--- config.mk ---
export PLATFORM = ihp-sg13g2
export DESIGN_NAME = subtractor_hcs_pipe_flat
export DESIGN_NICKNAME = d
export VERILOG_FILES = /design/src/rtl/subtractor_hcs_pipe_if.sv /design/src/rtl/subtractor_hcs_pipe.sv /design/src/flat_wrapper.sv
export SDC_FILE = /design/constraint.sdc
export NUM_CORES = 1
export LEC_CHECK = 0
export BUFFER_PORTS_ARGS = -buffer_cell sg13g2_buf_1
export CAP_MARGIN = 20
export CORE_MARGIN = 35
export CORE_UTILIZATION = 41
export CTS_CLUSTER_SIZE = 6
export DETAILED_ROUTE_END_ITERATION = 16
export GPL_TIMING_DRIVEN = 0
export REMOVE_ABC_BUFFERS = 1
export SLEW_MARGIN = 25
export SYNTH_ARGS = -nofsm -noshare
export SYNTH_HDL_FRONTEND = slang
export SYNTH_SLANG_ARGS = --single-unit
--- constraint.sdc ---
create_clock -name clk -period 2.85 [get_ports clk]
set_clock_uncertainty 0.2 [all_clocks]
set_input_delay 0.57 -clock clk [delete_from_list [all_inputs] [get_ports clk]]
set_output_delay 0.57 -clock clk [all_outputs]
set_load 0.05 [all_outputs]
--- src/rtl/subtractor_hcs_pipe_if.sv ---
// subtractor_hcs_pipe_if: valid/ready operand and result streams of the pipelined subtractor
interface subtractor_hcs_pipe_if #(
    parameter int WIDTH = 16
);
    logic             s_valid;
    logic             s_ready;
    logic [WIDTH-1:0] s_a;
    logic [WIDTH-1:0] s_b;
    logic             s_bi;
    logic             m_valid;
    logic             m_ready;
    logic [WIDTH-1:0] m_d;
    logic             m_bo;
    logic             m_ov;

    modport master (
        output s_valid, s_a, s_b, s_bi, m_ready,
        input  s_ready, m_valid, m_d, m_bo, m_ov
    );

    modport slave (
        input  s_valid, s_a, s_b, s_bi, m_ready,
        output s_ready, m_valid, m_d, m_bo, m_ov
    );
endinterface

--- src/rtl/subtractor_hcs_pipe.sv ---
// subtractor_hcs_pipe: pipelined Han-Carlson prefix subtractor d = a - b - bi with valid/ready streaming
module subtractor_hcs_pipe #(
    parameter int WIDTH = 16
) (
    input logic                  clk,
    input logic                  rst,
    subtractor_hcs_pipe_if.slave sub_if
);
    localparam int L = $clog2(WIDTH);
    localparam int N = L + 2;

    logic [WIDTH-1:0] nb;
    logic [WIDTH-1:0] g_d [L+1];
    logic [WIDTH-1:0] p_d [L+1];
    logic [WIDTH+2:0] x_d [L+1];
    logic [WIDTH-1:0] g_q [L+1];
    logic [WIDTH-1:0] p_q [L+1];
    logic [WIDTH+2:0] x_q [L+1];
    logic [N-1:0]     vld_q;
    logic [N-1:0]     vin;
    logic [N-1:0]     ld;
    logic [WIDTH-1:0] gf;
    logic [WIDTH-1:0] d_d;
    logic [WIDTH-1:0] d_q;
    logic             bo_d;
    logic             bo_q;
    logic             ov_d;
    logic             ov_q;

    assign nb = ~sub_if.s_b;
    assign g_d[0] = {sub_if.s_a[WIDTH-1:1] & nb[WIDTH-1:1],
                     (sub_if.s_a[0] & nb[0]) | ((sub_if.s_a[0] ^ nb[0]) & ~sub_if.s_bi)};
    assign p_d[0] = sub_if.s_a ^ nb;
    assign x_d[0] = {sub_if.s_a[WIDTH-1], sub_if.s_b[WIDTH-1], ~sub_if.s_bi, sub_if.s_a ^ nb};

    for (genvar k = 1; k <= L; k++) begin : g_lvl
        assign x_d[k] = x_q[k-1];
        for (genvar i = 0; i < WIDTH; i++) begin : g_bit
            if (i % 2 == 1 && i >= (1 << (k - 1))) begin : g_op
                assign g_d[k][i] = g_q[k-1][i] | (p_q[k-1][i] & g_q[k-1][i-(1<<(k-1))]);
                assign p_d[k][i] = p_q[k-1][i] & p_q[k-1][i-(1<<(k-1))];
            end else begin : g_pass
                assign g_d[k][i] = g_q[k-1][i];
                assign p_d[k][i] = p_q[k-1][i];
            end
        end
    end

    for (genvar i = 0; i < WIDTH; i++) begin : g_fix
        if (i % 2 == 1 || i == 0) begin : g_odd
            assign gf[i] = g_q[L][i];
        end else begin : g_even
            assign gf[i] = g_q[L][i] | (p_q[L][i] & g_q[L][i-1]);
        end
    end

    assign d_d  = x_q[L][WIDTH-1:0] ^ {gf[WIDTH-2:0], x_q[L][WIDTH]};
    assign bo_d = ~gf[WIDTH-1];
    assign ov_d = (x_q[L][WIDTH+2] ^ x_q[L][WIDTH+1]) & (d_d[WIDTH-1] ^ x_q[L][WIDTH+2]);

    for (genvar k = 0; k < N; k++) begin : g_ld
        assign ld[k] = sub_if.m_ready | ~&vld_q[N-1:k];
    end

    assign vin            = {vld_q[N-2:0], sub_if.s_valid};
    assign sub_if.s_ready = ld[0];
    assign sub_if.m_valid = vld_q[N-1];
    assign sub_if.m_d     = d_q;
    assign sub_if.m_bo    = bo_q;
    assign sub_if.m_ov    = ov_q;

    // stage valids: each loading stage takes its upstream valid, so bubbles collapse
    always_ff @(posedge clk) begin
        if (rst) vld_q <= '0;
        else vld_q <= (vld_q & ~ld) | (vin & ld);
    end

    for (genvar k = 0; k <= L; k++) begin : g_stg
        // prefix stage data, captured only when real data enters so idle stages keep their contents
        always_ff @(posedge clk) begin
            if (rst) begin
                g_q[k] <= '0;
                p_q[k] <= '0;
                x_q[k] <= '0;
            end else if (ld[k] & vin[k]) begin
                g_q[k] <= g_d[k];
                p_q[k] <= p_d[k];
                x_q[k] <= x_d[k];
            end
        end
    end

    // output stage: even-bit fix-up result, held stable while stalled
    always_ff @(posedge clk) begin
        if (rst) begin
            d_q  <= '0;
            bo_q <= 1'b0;
            ov_q <= 1'b0;
        end else if (ld[N-1] & vin[N-1]) begin
            d_q  <= d_d;
            bo_q <= bo_d;
            ov_q <= ov_d;
        end
    end
endmodule

--- src/flat_wrapper.sv ---
// flat-port wrapper written by rule: the top's interface ports become plain ports
module subtractor_hcs_pipe_flat 
#(
    parameter int WIDTH = 16
)
  (clk, rst, sub_if_s_valid, sub_if_s_a, sub_if_s_b, sub_if_s_bi, sub_if_m_ready, sub_if_s_ready, sub_if_m_valid, sub_if_m_d, sub_if_m_bo, sub_if_m_ov);
  subtractor_hcs_pipe_if #(.WIDTH(WIDTH)) sub_if_i ();
  input logic clk;
  input logic rst;
  input wire logic [$bits(sub_if_i.s_valid)-1:0] sub_if_s_valid;
  input wire logic [$bits(sub_if_i.s_a)-1:0] sub_if_s_a;
  input wire logic [$bits(sub_if_i.s_b)-1:0] sub_if_s_b;
  input wire logic [$bits(sub_if_i.s_bi)-1:0] sub_if_s_bi;
  input wire logic [$bits(sub_if_i.m_ready)-1:0] sub_if_m_ready;
  output wire logic [$bits(sub_if_i.s_ready)-1:0] sub_if_s_ready;
  output wire logic [$bits(sub_if_i.m_valid)-1:0] sub_if_m_valid;
  output wire logic [$bits(sub_if_i.m_d)-1:0] sub_if_m_d;
  output wire logic [$bits(sub_if_i.m_bo)-1:0] sub_if_m_bo;
  output wire logic [$bits(sub_if_i.m_ov)-1:0] sub_if_m_ov;
  assign sub_if_i.s_valid = sub_if_s_valid;
  assign sub_if_i.s_a = sub_if_s_a;
  assign sub_if_i.s_b = sub_if_s_b;
  assign sub_if_i.s_bi = sub_if_s_bi;
  assign sub_if_i.m_ready = sub_if_m_ready;
  assign sub_if_s_ready = sub_if_i.s_ready;
  assign sub_if_m_valid = sub_if_i.m_valid;
  assign sub_if_m_d = sub_if_i.m_d;
  assign sub_if_m_bo = sub_if_i.m_bo;
  assign sub_if_m_ov = sub_if_i.m_ov;
  subtractor_hcs_pipe #(.WIDTH(WIDTH)) u_core (.clk(clk), .rst(rst), .sub_if(sub_if_i));
endmodule
--- ihp-sg13g2_excerpts/config.mk ---
# Some lines of ihp-sg13g2/config.mk
# A value set with ?= is a default, which the design's own settings replace.
export DONT_USE_CELLS += \
sg13g2_lgcp_1 \
sg13g2_sighold \
sg13g2_slgcp_1 \
sg13g2_dfrbp_2
export CORE_MARGIN ?= 17.5
export PLACE_DENSITY ?= 0.65
export MIN_ROUTING_LAYER    ?= Metal2
export MAX_ROUTING_LAYER    ?= Metal5
--- ihp-sg13g2_excerpts/tech.lef ---
# Some lines of ihp-sg13g2/lef/sg13g2_tech.lef
LAYER Metal1
  TYPE ROUTING ;
  DIRECTION HORIZONTAL ;
  PITCH 0.42 ;
  WIDTH 0.16 ;
END Metal1
LAYER Metal2
  TYPE ROUTING ;
  DIRECTION VERTICAL ;
  PITCH 0.48 ;
  WIDTH 0.20 ;
END Metal2
LAYER Metal3
  TYPE ROUTING ;
  DIRECTION HORIZONTAL ;
  PITCH 0.42 ;
  WIDTH 0.20 ;
END Metal3
LAYER Metal4
  TYPE ROUTING ;
  DIRECTION VERTICAL ;
  PITCH 0.48 ;
  WIDTH 0.20 ;
END Metal4
LAYER Metal5
  TYPE ROUTING ;
  DIRECTION HORIZONTAL ;
  PITCH 0.42 ;
  WIDTH 0.20 ;
END Metal5
# Some lines of ihp-sg13g2/lef/sg13g2_stdcell.lef
SITE CoreSite
  CLASS CORE ;
  SIZE 0.48 BY 3.78 ;
END CoreSite
--- ihp-sg13g2_excerpts/setRC.tcl ---
# Some lines of ihp-sg13g2/setRC.tcl
# kohm/um and pF/um, for estimates until the routed wires are extracted.
set_layer_rc -layer Metal2 -resistance 2.53519E-03 -capacitance 1.69121E-04
set_layer_rc -layer Metal3 -resistance 1.54329E-03 -capacitance 1.82832E-04
set_layer_rc -layer Metal4 -resistance 6.31424E-04 -capacitance 1.66454E-04
set_layer_rc -layer Metal5 -resistance 6.84051E-04 -capacitance 8.57431E-05
set_wire_rc -signal -resistance 2.07259E-03 -capacitance 1.73072E-04
set_wire_rc -clock -resistance 2.48603E-03 -capacitance 1.44812E-04
--- ihp-sg13g2_excerpts/cells.lib ---
/* Excerpt of the cell library that the flow read, with its values unchanged. It holds, for a
   selection of cell families, the type with the most instances after synthesis of the first run.
   Some cells of the worst setup path after synthesis of the first run are included. Delay tables
   are given for some arcs of that path. Of an arc's conditions, only those that set its delay on
   the path are kept. The other tables are samples, cut to their first index points. Other cells,
   attributes and tables are omitted. */
/* ihp-sg13g2/lib/sg13g2_stdcell_typ_1p20V_25C.lib */
library (sg13g2_stdcell_typ_1p20V_25C) {
  delay_model : table_lookup;
  capacitive_load_unit (1,pf);
  leakage_power_unit : "1pW";
  time_unit : "1ns";
  voltage_unit : "1V";
  nom_temperature : 25;
  nom_voltage : 1.2;
  operating_conditions (sg13g2_stdcell_typ_1p20V_25C) {
    process : 1;
    temperature : 25;
    voltage : 1.2;
  }
  lu_table_template (TIMING_DELAY_7x7ds1) {
    variable_1 : input_net_transition;
    variable_2 : total_output_net_capacitance;
  }
  power_lut_template (passive_POWER_7x1ds1) {
    variable_1 : input_transition_time;
  }
  cell (sg13g2_a21oi_1) {
    area : 9.072;
    cell_leakage_power : 114.477;
    pin (Y) {
      direction : "output";
      function : "!((A1*A2)+B1)";
    }
    pin (A1) {
      direction : "input";
      capacitance : 0.00301392;
      rise_capacitance : 0.00298592;
      fall_capacitance : 0.00304192;
    }
    pin (A2) {
      direction : "input";
      capacitance : 0.00304949;
      rise_capacitance : 0.00309582;
      fall_capacitance : 0.00300316;
    }
    pin (B1) {
      direction : "input";
      capacitance : 0.00287829;
      rise_capacitance : 0.0029488;
      fall_capacitance : 0.00280779;
    }
  }
  cell (sg13g2_buf_8) {
    area : 23.5872;
    pin (X) {
      direction : "output";
      function : "A";
      timing () {
        related_pin : "A";
        timing_sense : positive_unate;
        timing_type : combinational;
        cell_rise (TIMING_DELAY_7x7ds1) {
          index_1 ("0.0186, 0.0966, 0.174, 0.3294, 0.6408, 1.263, 2.5074");
          index_2 ("0.001, 0.1872, 0.312, 0.5184, 0.864, 1.44, 2.4");
          values ( \
            "0.0558704, 0.128711, 0.172578, 0.244419, 0.365035, 0.565099, 0.898737", \
            "0.0936785, 0.167695, 0.211413, 0.283443, 0.403843, 0.604508, 0.938082", \
            "0.118276, 0.194256, 0.23788, 0.309986, 0.430223, 0.630608, 0.964049", \
            "0.153844, 0.234287, 0.277558, 0.348997, 0.468887, 0.668695, 1.00243", \
            "0.202884, 0.292883, 0.335451, 0.406911, 0.526009, 0.725633, 1.05896", \
            "0.269509, 0.377137, 0.419155, 0.489546, 0.608051, 0.806617, 1.13888", \
            "0.359444, 0.487487, 0.536873, 0.606497, 0.725066, 0.923544, 1.25452" \
          );
        }
      }
    }
    pin (A) {
      direction : "input";
      capacitance : 0.00856578;
      rise_capacitance : 0.00870885;
      fall_capacitance : 0.00842272;
    }
  }
  cell (sg13g2_dfrbpq_1) {
    area : 48.9888;
    cell_leakage_power : 510.516;
    pin (Q) {
      direction : "output";
      function : "IQ";
    }
    pin (CLK) {
      direction : "input";
      capacitance : 0.00276968;
      rise_capacitance : 0.00296935;
      fall_capacitance : 0.00253673;
      internal_power () {
        rise_power (passive_POWER_7x1ds1) {
          index_1 ("0.0186, 0.0966");
          values ( \
            "0.0110468, 0.0106605" \
          );
        }
      }
    }
    pin (D) {
      direction : "input";
      capacitance : 0.00141962;
      rise_capacitance : 0.00140953;
      fall_capacitance : 0.00142972;
    }
    pin (RESET_B) {
      direction : "input";
      capacitance : 0.00508666;
      rise_capacitance : 0.00509659;
      fall_capacitance : 0.00507838;
    }
    ff (IQ,IQN) {
      clear : "RESET_B'";
      clocked_on : "CLK";
      next_state : "D";
    }
  }
  cell (sg13g2_mux2_1) {
    area : 18.144;
    pin (X) {
      direction : "output";
      function : "(!S*A0)+(S*A1)";
      timing () {
        related_pin : "S";
        timing_sense : negative_unate;
        timing_type : combinational;
        when : "(A0 * !A1)";
        cell_fall (TIMING_DELAY_7x7ds1) {
          index_1 ("0.0186, 0.0966, 0.174, 0.3294, 0.6408, 1.263, 2.5074");
          index_2 ("0.001, 0.0234, 0.039, 0.0648, 0.108, 0.18, 0.3");
          values ( \
            "0.138607, 0.204684, 0.240811, 0.299048, 0.395457, 0.555442, 0.821987", \
            "0.171992, 0.237997, 0.274246, 0.332492, 0.428918, 0.58914, 0.855724", \
            "0.193266, 0.259153, 0.295551, 0.353757, 0.450214, 0.610351, 0.876965", \
            "0.223782, 0.289763, 0.326061, 0.384371, 0.480781, 0.640974, 0.90745", \
            "0.268417, 0.334422, 0.370815, 0.429111, 0.525507, 0.685743, 0.952196", \
            "0.330238, 0.396961, 0.433315, 0.491585, 0.588106, 0.748273, 1.01484", \
            "0.412935, 0.481315, 0.517845, 0.576458, 0.672935, 0.833431, 1.0999" \
          );
        }
      }
    }
    pin (A0) {
      direction : "input";
      capacitance : 0.00278055;
      rise_capacitance : 0.00282301;
      fall_capacitance : 0.00273808;
    }
    pin (A1) {
      direction : "input";
      capacitance : 0.00288461;
      rise_capacitance : 0.0029269;
      fall_capacitance : 0.00284232;
    }
    pin (S) {
      direction : "input";
      capacitance : 0.00505031;
      rise_capacitance : 0.00509659;
      fall_capacitance : 0.00500403;
    }
  }
  cell (sg13g2_nand4_1) {
    area : 10.8864;
    pin (Y) {
      direction : "output";
      function : "!(A*B*C*D)";
      timing () {
        related_pin : "B";
        timing_sense : negative_unate;
        timing_type : combinational;
        cell_fall (TIMING_DELAY_7x7ds1) {
          index_1 ("0.0186, 0.0966, 0.174, 0.3294, 0.6408, 1.263, 2.5074");
          index_2 ("0.001, 0.0234, 0.039, 0.0648, 0.108, 0.18, 0.3");
          values ( \
            "0.0712232, 0.249198, 0.371532, 0.573904, 0.912287, 1.4768, 2.41725", \
            "0.0971045, 0.281225, 0.404159, 0.607289, 0.945852, 1.51009, 2.45048", \
            "0.115536, 0.311595, 0.435433, 0.638403, 0.97753, 1.54208, 2.48256", \
            "0.142168, 0.366828, 0.495835, 0.701153, 1.0408, 1.60588, 2.54714", \
            "0.179651, 0.458491, 0.602686, 0.821321, 1.16821, 1.73442, 2.67545", \
            "0.235331, 0.597597, 0.774187, 1.02576, 1.4034, 1.98936, 2.93715", \
            "0.322433, 0.80121, 1.02814, 1.34115, 1.78887, 2.44142, 3.4374" \
          );
        }
      }
    }
    pin (A) {
      direction : "input";
      capacitance : 0.00287103;
      rise_capacitance : 0.00290247;
      fall_capacitance : 0.00283958;
    }
    pin (B) {
      direction : "input";
      capacitance : 0.00301034;
      rise_capacitance : 0.00310698;
      fall_capacitance : 0.00291369;
    }
    pin (C) {
      direction : "input";
      capacitance : 0.00302907;
      rise_capacitance : 0.00313842;
      fall_capacitance : 0.00291972;
    }
    pin (D) {
      direction : "input";
      capacitance : 0.00299934;
      rise_capacitance : 0.00312127;
      fall_capacitance : 0.00287742;
    }
  }
  cell (sg13g2_nor3_1) {
    area : 9.072;
    cell_leakage_power : 95.0841;
    pin (Y) {
      direction : "output";
      function : "!(A+B+C)";
    }
    pin (A) {
      direction : "input";
      capacitance : 0.00301098;
      rise_capacitance : 0.00297013;
      fall_capacitance : 0.00305182;
    }
    pin (B) {
      direction : "input";
      capacitance : 0.00302226;
      rise_capacitance : 0.00301265;
      fall_capacitance : 0.00303188;
    }
    pin (C) {
      direction : "input";
      capacitance : 0.00289876;
      rise_capacitance : 0.00297618;
      fall_capacitance : 0.00282134;
    }
  }
}
; ---- The excerpt's cells in the synthesized netlist of the first run
[synth_cells_by_type]
columns = cell_type, n, area_um2
row1 = dfrbpq_1, 216, 10581.6
row2 = a21oi_1, 118, 1070.5
row3 = nor3_1, 79, 716.7
row4 = mux2_1, 64, 1161.2
row5 = nand4_1, 14, 152.4
row6 = buf_8, 9, 212.3
row7 = types not in the excerpt (22), 517, 4666.6
row8 = total, 1017, 18561.3

; ---- Worst setup path after synthesis of the first run, arc by arc
; No wires, ideal clock.
[synth_launch]
path_type = input to register
port_arrival_ns = 0.5700
[synth_path_arcs]
columns = cell_type, arc, edge_in_out, input_slew_ns, output_load_pF, arc_delay_ns, out_arrival_ns
row1 = nor2b_2, A -> Y, fall -> rise, 0.0000, 0.0087, 0.0482, 0.6182
row2 = buf_8, A -> X, rise -> rise, 0.0585, 0.0202, 0.0828, 0.7009
row3 = nand4_1, B -> Y, rise -> fall, 0.0254, 0.0585, 0.5272, 1.2282
row4 = nand2_2, B -> Y, fall -> rise, 0.6472, 0.0087, 0.1318, 1.3600
row5 = buf_8, A -> X, rise -> rise, 0.1182, 0.0775, 0.1312, 1.4911
row6 = buf_16, A -> X, rise -> rise, 0.0547, 0.0510, 0.0834, 1.5745
row7 = mux2_1, S -> X, rise -> fall, 0.0282, 0.0014, 0.1440, 1.7185
[synth_path_end]
arrival_ns = 1.7185
t_required_ns = 2.5282
setup_slack_ns = 0.8097

==> results of run 1 <==
==> power by group <==
part           internal, W  switching, W
combinational    0.0000986      0.000156
sequential         0.00418     0.0000207
clock              0.00226      0.000985
total              0.00654       0.00116
==> final timing paths <==
path / slack [ps] / start / endpoint
max: 600 / u_core.vld_q[1] / u_core.g_q[0][0]
min: 90 / u_core.g_q[3][6] / u_core.g_q[4][6]
max reg2reg: 600 / u_core.vld_q[1] / u_core.g_q[0][0]
min reg2reg: 90 / u_core.g_q[3][6] / u_core.g_q[4][6]
==> logic make-up after synthesis <==
family / count (synthesis) / synth area share
and+or+nand+nor: 363 / 0.170
DFF: 216 / 0.570
AOI/OAI and AO/OA: 200 / 0.105
buffers and inverters: 141 / 0.0669
muxes: 64 / 0.0626
xor gates and xnor gates: 32 / 0.0250
other: 1 / 0.000391
==> cells in the mapped netlist <==
cell type,instances
buf_1,45
nor3_1,79
nand2b_1,4
tiehi,1
buf_2,25
nand3_1,30
a21oi_1,118
a21o_1,39
and2_2,1
xnor2_1,6
nor2b_1,64
and2_1,25
mux2_1,64
buf_8,9
xor2_1,26
nand2_1,78
o21ai_1,43
nor4_1,19
dfrbpq_1,216
inv_1,57
nor2b_2,1
nand3b_1,1
nand2_2,1
buf_16,3
nor2_1,44
buf_4,2
and3_1,2
nand4_1,14
==> area by class of cell <==
class / instances / area share
multi-input combinational: 659 / 0.299
sequential: 216 / 0.470
inverter: 57 / 0.0138
timing repair buffer: 177 / 0.0571
clock buffer: 49 / 0.0901
tie: 216 / 0.0697
==> stage by stage <==
| step | instances | cell area [um2] | setup TNS, ps | worst slack, ps |
|---|---|---|---|---|
| after CTS | 1374 | 22500 | 0 | 520 |
| final | 1374 | 22500 | 0 | 604 |
| after global routing | 1374 | 22500 | 0 | 385 |
| after floorplan | 1148 | 19200 | 0 | 182 |
| after global placement | 1204 | 19600 | -442780 | -3010 |
| after detailed placement | 1325 | 20500 | 0 | 297 |
==> flip-flops by register name, summed over array words and instances (netlist names) <==
name and cells:
u_core.g_q 80, u_core.p_q 41, u_core.sub_if.m_bo 1, u_core.sub_if.m_d 16, u_core.sub_if.m_ov 1, u_core.vld_q 6, u_core.x_q 71
==> per-layer routing <==
metal   vias up  part of all wire  GRT usage  wire, um
Metal1     4121                 -          -         -
Metal2     3199              0.51      0.129     16800
Metal3       74              0.47     0.0907     15200
Metal4        0             0.020          0       648
Metal5        -                 0          0         0
==> critical path: stages, from the launching register on <==
cell	delay, ps
dfrbpq_1	190
buf_1	150
buf_1	200
and2_1	130
nand4_1	220
nand2_2	80
buf_1	170
buf_1	260
buf_1	290
mux2_1	220
==> reports/summary.txt, run 1 <==
status = finished, final reports clean
clock buffer depth = 3
number of global-route vias before repair = 7916
crit start category = flip-flop
worst rel slew slack = 0.889
Total GRT Usage = 0.0540
FF/Latch Area = 10600 um2
R2R cell count = 9
core area = 44200 um2
DR iter-0 viols = 318
Clock Latency Late Sink = 300 ps
Fillers = 2520
gr ovfl total = 0
CP max FO = 8
WL per Instance = 23.8 um
first-pass GRT wire length = 52000 um
diode count = 0
# port buffers = 56
Worst Hold Class = flip-flop to flip-flop
Tcrit/Tclk final = 0.788
fmax = 445 MHz
Core Util, Final = 0.509
Synth area leaders = dfrbpq_1, mux2_1, a21oi_1, nor3_1, nor2b_1
VDD IR max = 5.74 mV
most frequent cells in the layout = dfrbpq_1, tiehi, buf_1
cell taking the most area after synthesis = dfrbpq_1
CTS tree = built
count of final hold-check violations = 0
Layout Nets = 1409
synthesized instance count = 1017
ratio of cells with drive above 1 in the final layout = 0.0378
syn_area_per_cell = 18.3 um2
Placer Congestion = 0.491
Pleak = 1470 nW
post-route ant nets = 0
Pins Over Slew Limit = 0
TritonRoute pass-1 iters = 4
Critical Path RT = 2830 ps
final setup fails = 0
#FFs+latches synth = 216
Least-Margin Pin Slew = 279 ps
post-synth cell types = 28
Initial Utilization = 0.420
Die ar. = 80000 um2
CP Capture Type = flip-flop
min Tclk post-route = 2250 ps
dpl hpwl = 24900 um
Hold Path Depth = 2
max-fanout violation count = 0
Power Total = 0.00770 W
Die X = 283 um
Seq/Total Area, Yosys = 0.570
Clock Sinks = 216
largest net degree at the start of global routing = 9
vias per inst = 5.38
critical path arrival = 2230 ps
hold slack final = 85.4 ps
number of max-cap violations = 0
Post-CTS Setup Inserts = 0
H-tree depth = 3
RSZ-0062 raised after global routing = false
post-CTS sizing = 0
Core Rows = 55
Clk Tree Root Cell = buf_8
area fraction of the dominant cell type after synthesis = 0.570
total routed wirelength = 32700 um
critical path class = flip-flop to flip-flop
CTS Buf Count = 45
io pins = 57
Well Taps = 0
count of yosys warnings during synthesis = 1
Pwr Density = 342 nW/um2
area of the multi-input gates = 6730 um2
initial antenna violation count = 0
Layout area overhead = 21.2%
die height = 283 um
CTS clk-pin slew, worst paths = 20 ps
detailed-route via count = 7394
hold bufs inserted after CTS = 0
DRC viols = 0
synthesized area = 18600 um2
Power figures use the tool's default switching activity.
==> run 2: changes to the inputs <==
clock period = 1.81 ns   (was 2.85 ns; I/O delays follow)
==> reports/summary.txt, run 2 (synthesis results as in run 1) <==
status = finished, final reports clean
Initial Utilization = 0.420 (unchanged)
Core Rows = 55 (unchanged)
most frequent cells in the layout = tiehi, dfrbpq_1, buf_1
critical path arrival = 1180 ps (-1050 ps)
Hold Path Depth = 3 (+1)
hold bufs inserted after CTS = 0 (unchanged)
Core Util, Final = 0.511 (+0.00205)
io pins = 57 (unchanged)
TritonRoute pass-1 iters = 4 (unchanged)
ratio of cells with drive above 1 in the final layout = 0.0552 (+0.0174)
CP max FO = 8 (unchanged)
Biggest register = u_core.g_q
detailed-route via count = 7458 (+0.87%)
Clock Latency Late Sink = 300 ps (about the same)
die height = 283 um (unchanged)
Well Taps = 0 (unchanged)
reg-to-reg startpoint = u_core.vld_q[0]
vias per inst = 5.42 (+0.72%)
Worst Hold Class = primary input to flip-flop
max-fanout violation count = 0 (unchanged)
most common cell after layout, fill and taps aside = tiehi
Die ar. = 80000 um2 (unchanged)
Die X = 283 um (unchanged)
FF-to-FF End = u_core.g_q[0][0]
Endpoint, Worst Hold = u_core.vld_q[0]
Placer Congestion = 0.491 (unchanged)
post-route ant nets = 0 (unchanged)
largest net degree at the start of global routing = 9 (unchanged)
H-tree depth = 3 (unchanged)
Regs by FF count = u_core.g_q (80), u_core.x_q (71), u_core.p_q (41)
Pwr Density = 537 nW/um2 (+57%)
DRC viols = 0 (unchanged)
gr ovfl total = 0 (unchanged)
final setup TNS = 0 ps (unchanged)
count of final hold-check violations = 0 (unchanged)
Total GRT Usage = 0.0540 (+0.0000586)
fmax = 575 MHz
worst rel slew slack = 0.899 (+0.0106)
final setup fails = 0 (unchanged)
CTS tree = built
Least-Margin Pin Slew = 253 ps (-26.5 ps)
DR iter-0 viols = 351 (+10%)
crit start category = flip-flop
number of max-cap violations = 0 (unchanged)
core area = 44200 um2 (unchanged)
R2R Setup Slk = 130 ps (-470 ps)
Post-DP Area = 20500 um2 (unchanged)
Setup WS post-layout = 69.5 ps (-535 ps)
initial antenna violation count = 0 (unchanged)
first-pass GRT wire length = 52000 um (+0.13%)
Pleak = 1470 nW (about the same)
CP Capture Type = output pin
R2R cell count = 8 (-1)
VDD IR max = 9.03 mV (+57%)
Layout area overhead = 21.7%
min Tclk post-route = 1740 ps
setup slack at placement = -535 ps (-832 ps)
# port buffers = 56 (unchanged)
Tcrit/Tclk final = 0.962
max reg flops = 80 (unchanged)
CTS clk-pin slew, worst paths = 20 ps (about the same)
critical path class = flip-flop to output pin
Hold Crit Start = sub_if_s_valid
Critical Path RT = 1250 ps (-1580 ps)
Pins Over Slew Limit = 0 (unchanged)
Clock Sinks = 216 (unchanged)
Clk Tree Root Cell = buf_8
WL per Instance = 23.9 um (+0.32%)
hold slack final = 79.8 ps (-5.55 ps)
fin area = 22600 um2 (+0.40%)
dpl hpwl = 24900 um (unchanged)
total routed wirelength = 32800 um (+0.46%)
Layout Nets = 1411 (+0.14%)
clock buffer depth = 3 (unchanged)
diode count = 0 (unchanged)
number of global-route vias before repair = 7918 (+0.025%)
CTS Buf Count = 45 (unchanged)
[run 2: layout make-up]
cell class	instances	area, um2
tie	216	1570
clock buffer	49	2030
inverter	57	310
timing repair buffer	179	1370
sequential	216	10600
multi-input combinational	659	6730
fill	2506	21600
[run 2: power breakdown]
part | internal (W) | switching [W] | total [W]
logic | 0.000161 | 0.000244 | 0.000404
clock network | 0.00356 | 0.00155 | 0.00511
registers | 0.00658 | 0.0000345 | 0.00662
[run 2: repair_timing]
item                       4_1_cts  5_1_grt
setup buffers                    4        2
setup endpoints to repair      101       59
pin swaps                        1        1
gates cloned                     0        0
hold endpoints to repair         0        0
gates resized for setup         23        6
[run 2: per-layer routing]
| metal | GRT usage | wire [um] | vias up |
|---|---|---|---|
| Metal2 | 0.129 | 17000 | 3245 |
| Metal5 | 0 | 0 | - |
| Metal4 | 0 | 588 | 0 |
| Metal3 | 0.0905 | 15200 | 87 |
| Metal1 | - | - | 4126 |
[run 2: critical path, stage by stage, from the launching register on]
cell      delay (ps)
dfrbpq_2         230
buf_4            140
and2_1           110
nand4_1          150
buf_2            140
buf_4            110
[run 2: how the worst max path moves through the flow]
stage,endpoint,slack (ps),from
2_1_floorplan,u_core.g_q[3][0],-650,sub_if_m_ready
3_3_place_gp,u_core.x_q[3][17],-3840,rst
3_5_place_dp,u_core.p_q[3][14],-540,rst
4_1_cts,sub_if_s_ready,4,u_core.vld_q[1]
5_1_grt,sub_if_s_ready,-30,u_core.vld_q[1]
6_report,sub_if_s_ready,70,u_core.vld_q[0]
[run 2: metrics by stage]
stage / std cells / power, W
floorplan: 1148 / 0.00689
global placement: 1204 / 0.00703
detailed placement: 1325 / 0.00706
CTS: 1374 / 0.0122
global route: 1376 / 0.0124
finish: 1376 / 0.0121
==> run 3: changes to the inputs <==
clock period = 2.1 ns   (was 1.81 ns; I/O delays follow)
==> reports/summary.txt, run 3 (synthesis results as in run 1) <==
Pleak = 1470 nW (about the same)
critical path class = flip-flop to output pin
Layout area overhead = 21.4%
Power Total = 0.0105 W (-14%)
most used cell along the critical path = buf_2
CTS tree = built
hold slack final = 85.4 ps (+5.58 ps)
Regs by FF count = u_core.g_q (80), u_core.x_q (71), u_core.p_q (41)
H-tree depth = 3 (unchanged)
Clk Tree Root Cell = buf_8
Seq pwr share = 0.546 (about the same)
Core Util, Final = 0.510 (-0.00127)
hold bufs inserted after CTS = 0 (unchanged)
Clk pwr share = 0.421 (about the same)
Worst Hold Class = flip-flop to flip-flop
Clock Latency Late Sink = 300 ps (about the same)
Die ar. = 80000 um2 (unchanged)
switching part of the total = 0.151 (about the same)
most frequent cells in the layout = dfrbpq_1, tiehi, buf_1
sw power = 0.00158 W (-14%)
proportion of power drawn by combinational gates = 0.033 (about the same)
Internal = 0.00887 W (-14%)
Pins Over Slew Limit = 0 (unchanged)
final setup TNS = 0 ps (unchanged)
die height = 283 um (unchanged)
worst-path cell chain = buf_1 -> buf_2 -> and2_1 -> nand4_1 -> buf_2 -> buf_2
WL per Instance = 23.8 um (-0.40%)
status = finished, final reports clean
detailed-route via count = 7436 (-0.29%)
RSZ-0062 raised after global routing = false
Biggest register = u_core.g_q
ratio of cells with drive above 1 in the final layout = 0.0465 (-0.00869)
# port buffers = 56 (unchanged)
largest net degree at the start of global routing = 9 (unchanged)
first-pass GRT wire length = 52000 um (about the same)
Initial Utilization = 0.420 (unchanged)
max incr delay on CP = 200 ps (-30 ps)
io pins = 57 (unchanged)
vias per inst = 5.41 (-0.22%)
initial antenna violation count = 0 (unchanged)
Die X = 283 um (unchanged)
crit start category = flip-flop
fmax = 521 MHz
critical path arrival = 1300 ps (+120 ps)
CTS clk-pin slew, worst paths = 20 ps (about the same)
post-route ant nets = 0 (unchanged)
number of global-route vias before repair = 7923 (+0.063%)
VDD IR max = 7.71 mV (-15%)
total routed wirelength = 32700 um (-0.48%)
core area = 44200 um2 (unchanged)
CP Capture Type = output pin
Total GRT Usage = 0.0540 (about the same)
clock buffer depth = 3 (unchanged)
Clock Sinks = 216 (unchanged)
Post-DP Area = 20500 um2 (unchanged)
count of final hold-check violations = 0 (unchanged)
Pwr Density = 464 nW/um2 (-14%)
final setup fails = 0 (unchanged)
number of max-cap violations = 0 (unchanged)
diode count = 0 (unchanged)
CTS Buf Count = 45 (unchanged)
min Tclk post-route = 1920 ps
Tcrit/Tclk final = 0.915
worst rel slew slack = 0.901 (+0.00159)
CP max stage cell = dfrbpq_1
TritonRoute pass-1 iters = 4 (unchanged)
max-fanout violation count = 0 (unchanged)
DR iter-0 viols = 305 (-13%)
Core Rows = 55 (unchanged)
DRC viols = 0 (unchanged)
gr ovfl total = 0 (unchanged)
CP max FO = 8 (unchanged)
Placer Congestion = 0.491 (unchanged)
dpl hpwl = 24900 um (unchanged)
fin area = 22500 um2 (-0.25%)
Well Taps = 0 (unchanged)
max reg flops = 80 (unchanged)
Layout Nets = 1410 (-0.071%)
Critical Path RT = 1480 ps (+230 ps)
Least-Margin Pin Slew = 249 ps (-3.99 ps)
run 3: changes by cell type in the layout (fill, tap and decap cells not counted):
cell	before	now
buf_1	158	166
buf_2	15	11
buf_4	6	1
dfrbpq_1	213	216
dfrbpq_2	3	0
run 3: worst max-delay path, delay by kind of cell, from the launching register on:
| kind | cells | cell delay [ps] |
|---|---|---|
| buf+inv | 4 | 570 |
| flops | 1 | 200 |
| simple gates | 2 | 220 |
run 3: final cells by class:
| class | count | area [um2] |
|---|---|---|
| Inverter | 57 | 310 |
| Tie cell | 216 | 1570 |
| Clock buffer | 49 | 2030 |
| Timing Repair Buffer | 178 | 1320 |
| Multi-Input combinational cell | 659 | 6730 |
| Sequential cell | 216 | 10600 |
| Fill cell | 2518 | 21700 |
run 3: metal layers:
metal,track usage,vias up,wire length (um)
Metal1,-,4117,-
Metal2,0.128,3248,16800
Metal3,0.0907,67,15300
Metal4,0.000631,4,570
Metal5,0,-,4
run 3: path summary, 6_finish.rpt:
check             slack [ps]           endpoint  cells after the start             start
hold / removal            90   u_core.g_q[4][6]                      2  u_core.g_q[3][6]
hold reg to reg           90   u_core.g_q[4][6]                      2  u_core.g_q[3][6]
setup reg to reg         180  u_core.p_q[3][14]                      9   u_core.vld_q[5]
setup / recovery         180     sub_if_s_ready                      6   u_core.vld_q[1]
run 3: power groups by stage:
stage	combinational, W	clock [W]	sequential (W)
6_report	0.000347	0.00440	0.00570
5_1_grt	0.000391	0.00462	0.00571
4_1_cts	0.000346	0.00446	0.00570
3_5_place_dp	0.000343	0	0.00574
3_3_place_gp	0.000310	0	0.00575
2_1_floorplan	0.000194	0	0.00574
run 3: what timing repair did:
action,4_1_cts,5_1_grt
hold endpoints to repair,0,0
resized for setup,9,3
setup endpoints to repair,48,41
setup buffers,1,2
run 3: metrics by stage:
| stage | worst slack, ps | cells |
|---|---|---|
| global route | 32.2 | 1375 |
| detailed placement | -303 | 1325 |
| finish | 179 | 1375 |
| floorplan | -418 | 1148 |
| global placement | -3610 | 1204 |
| CTS | 21.0 | 1375 |
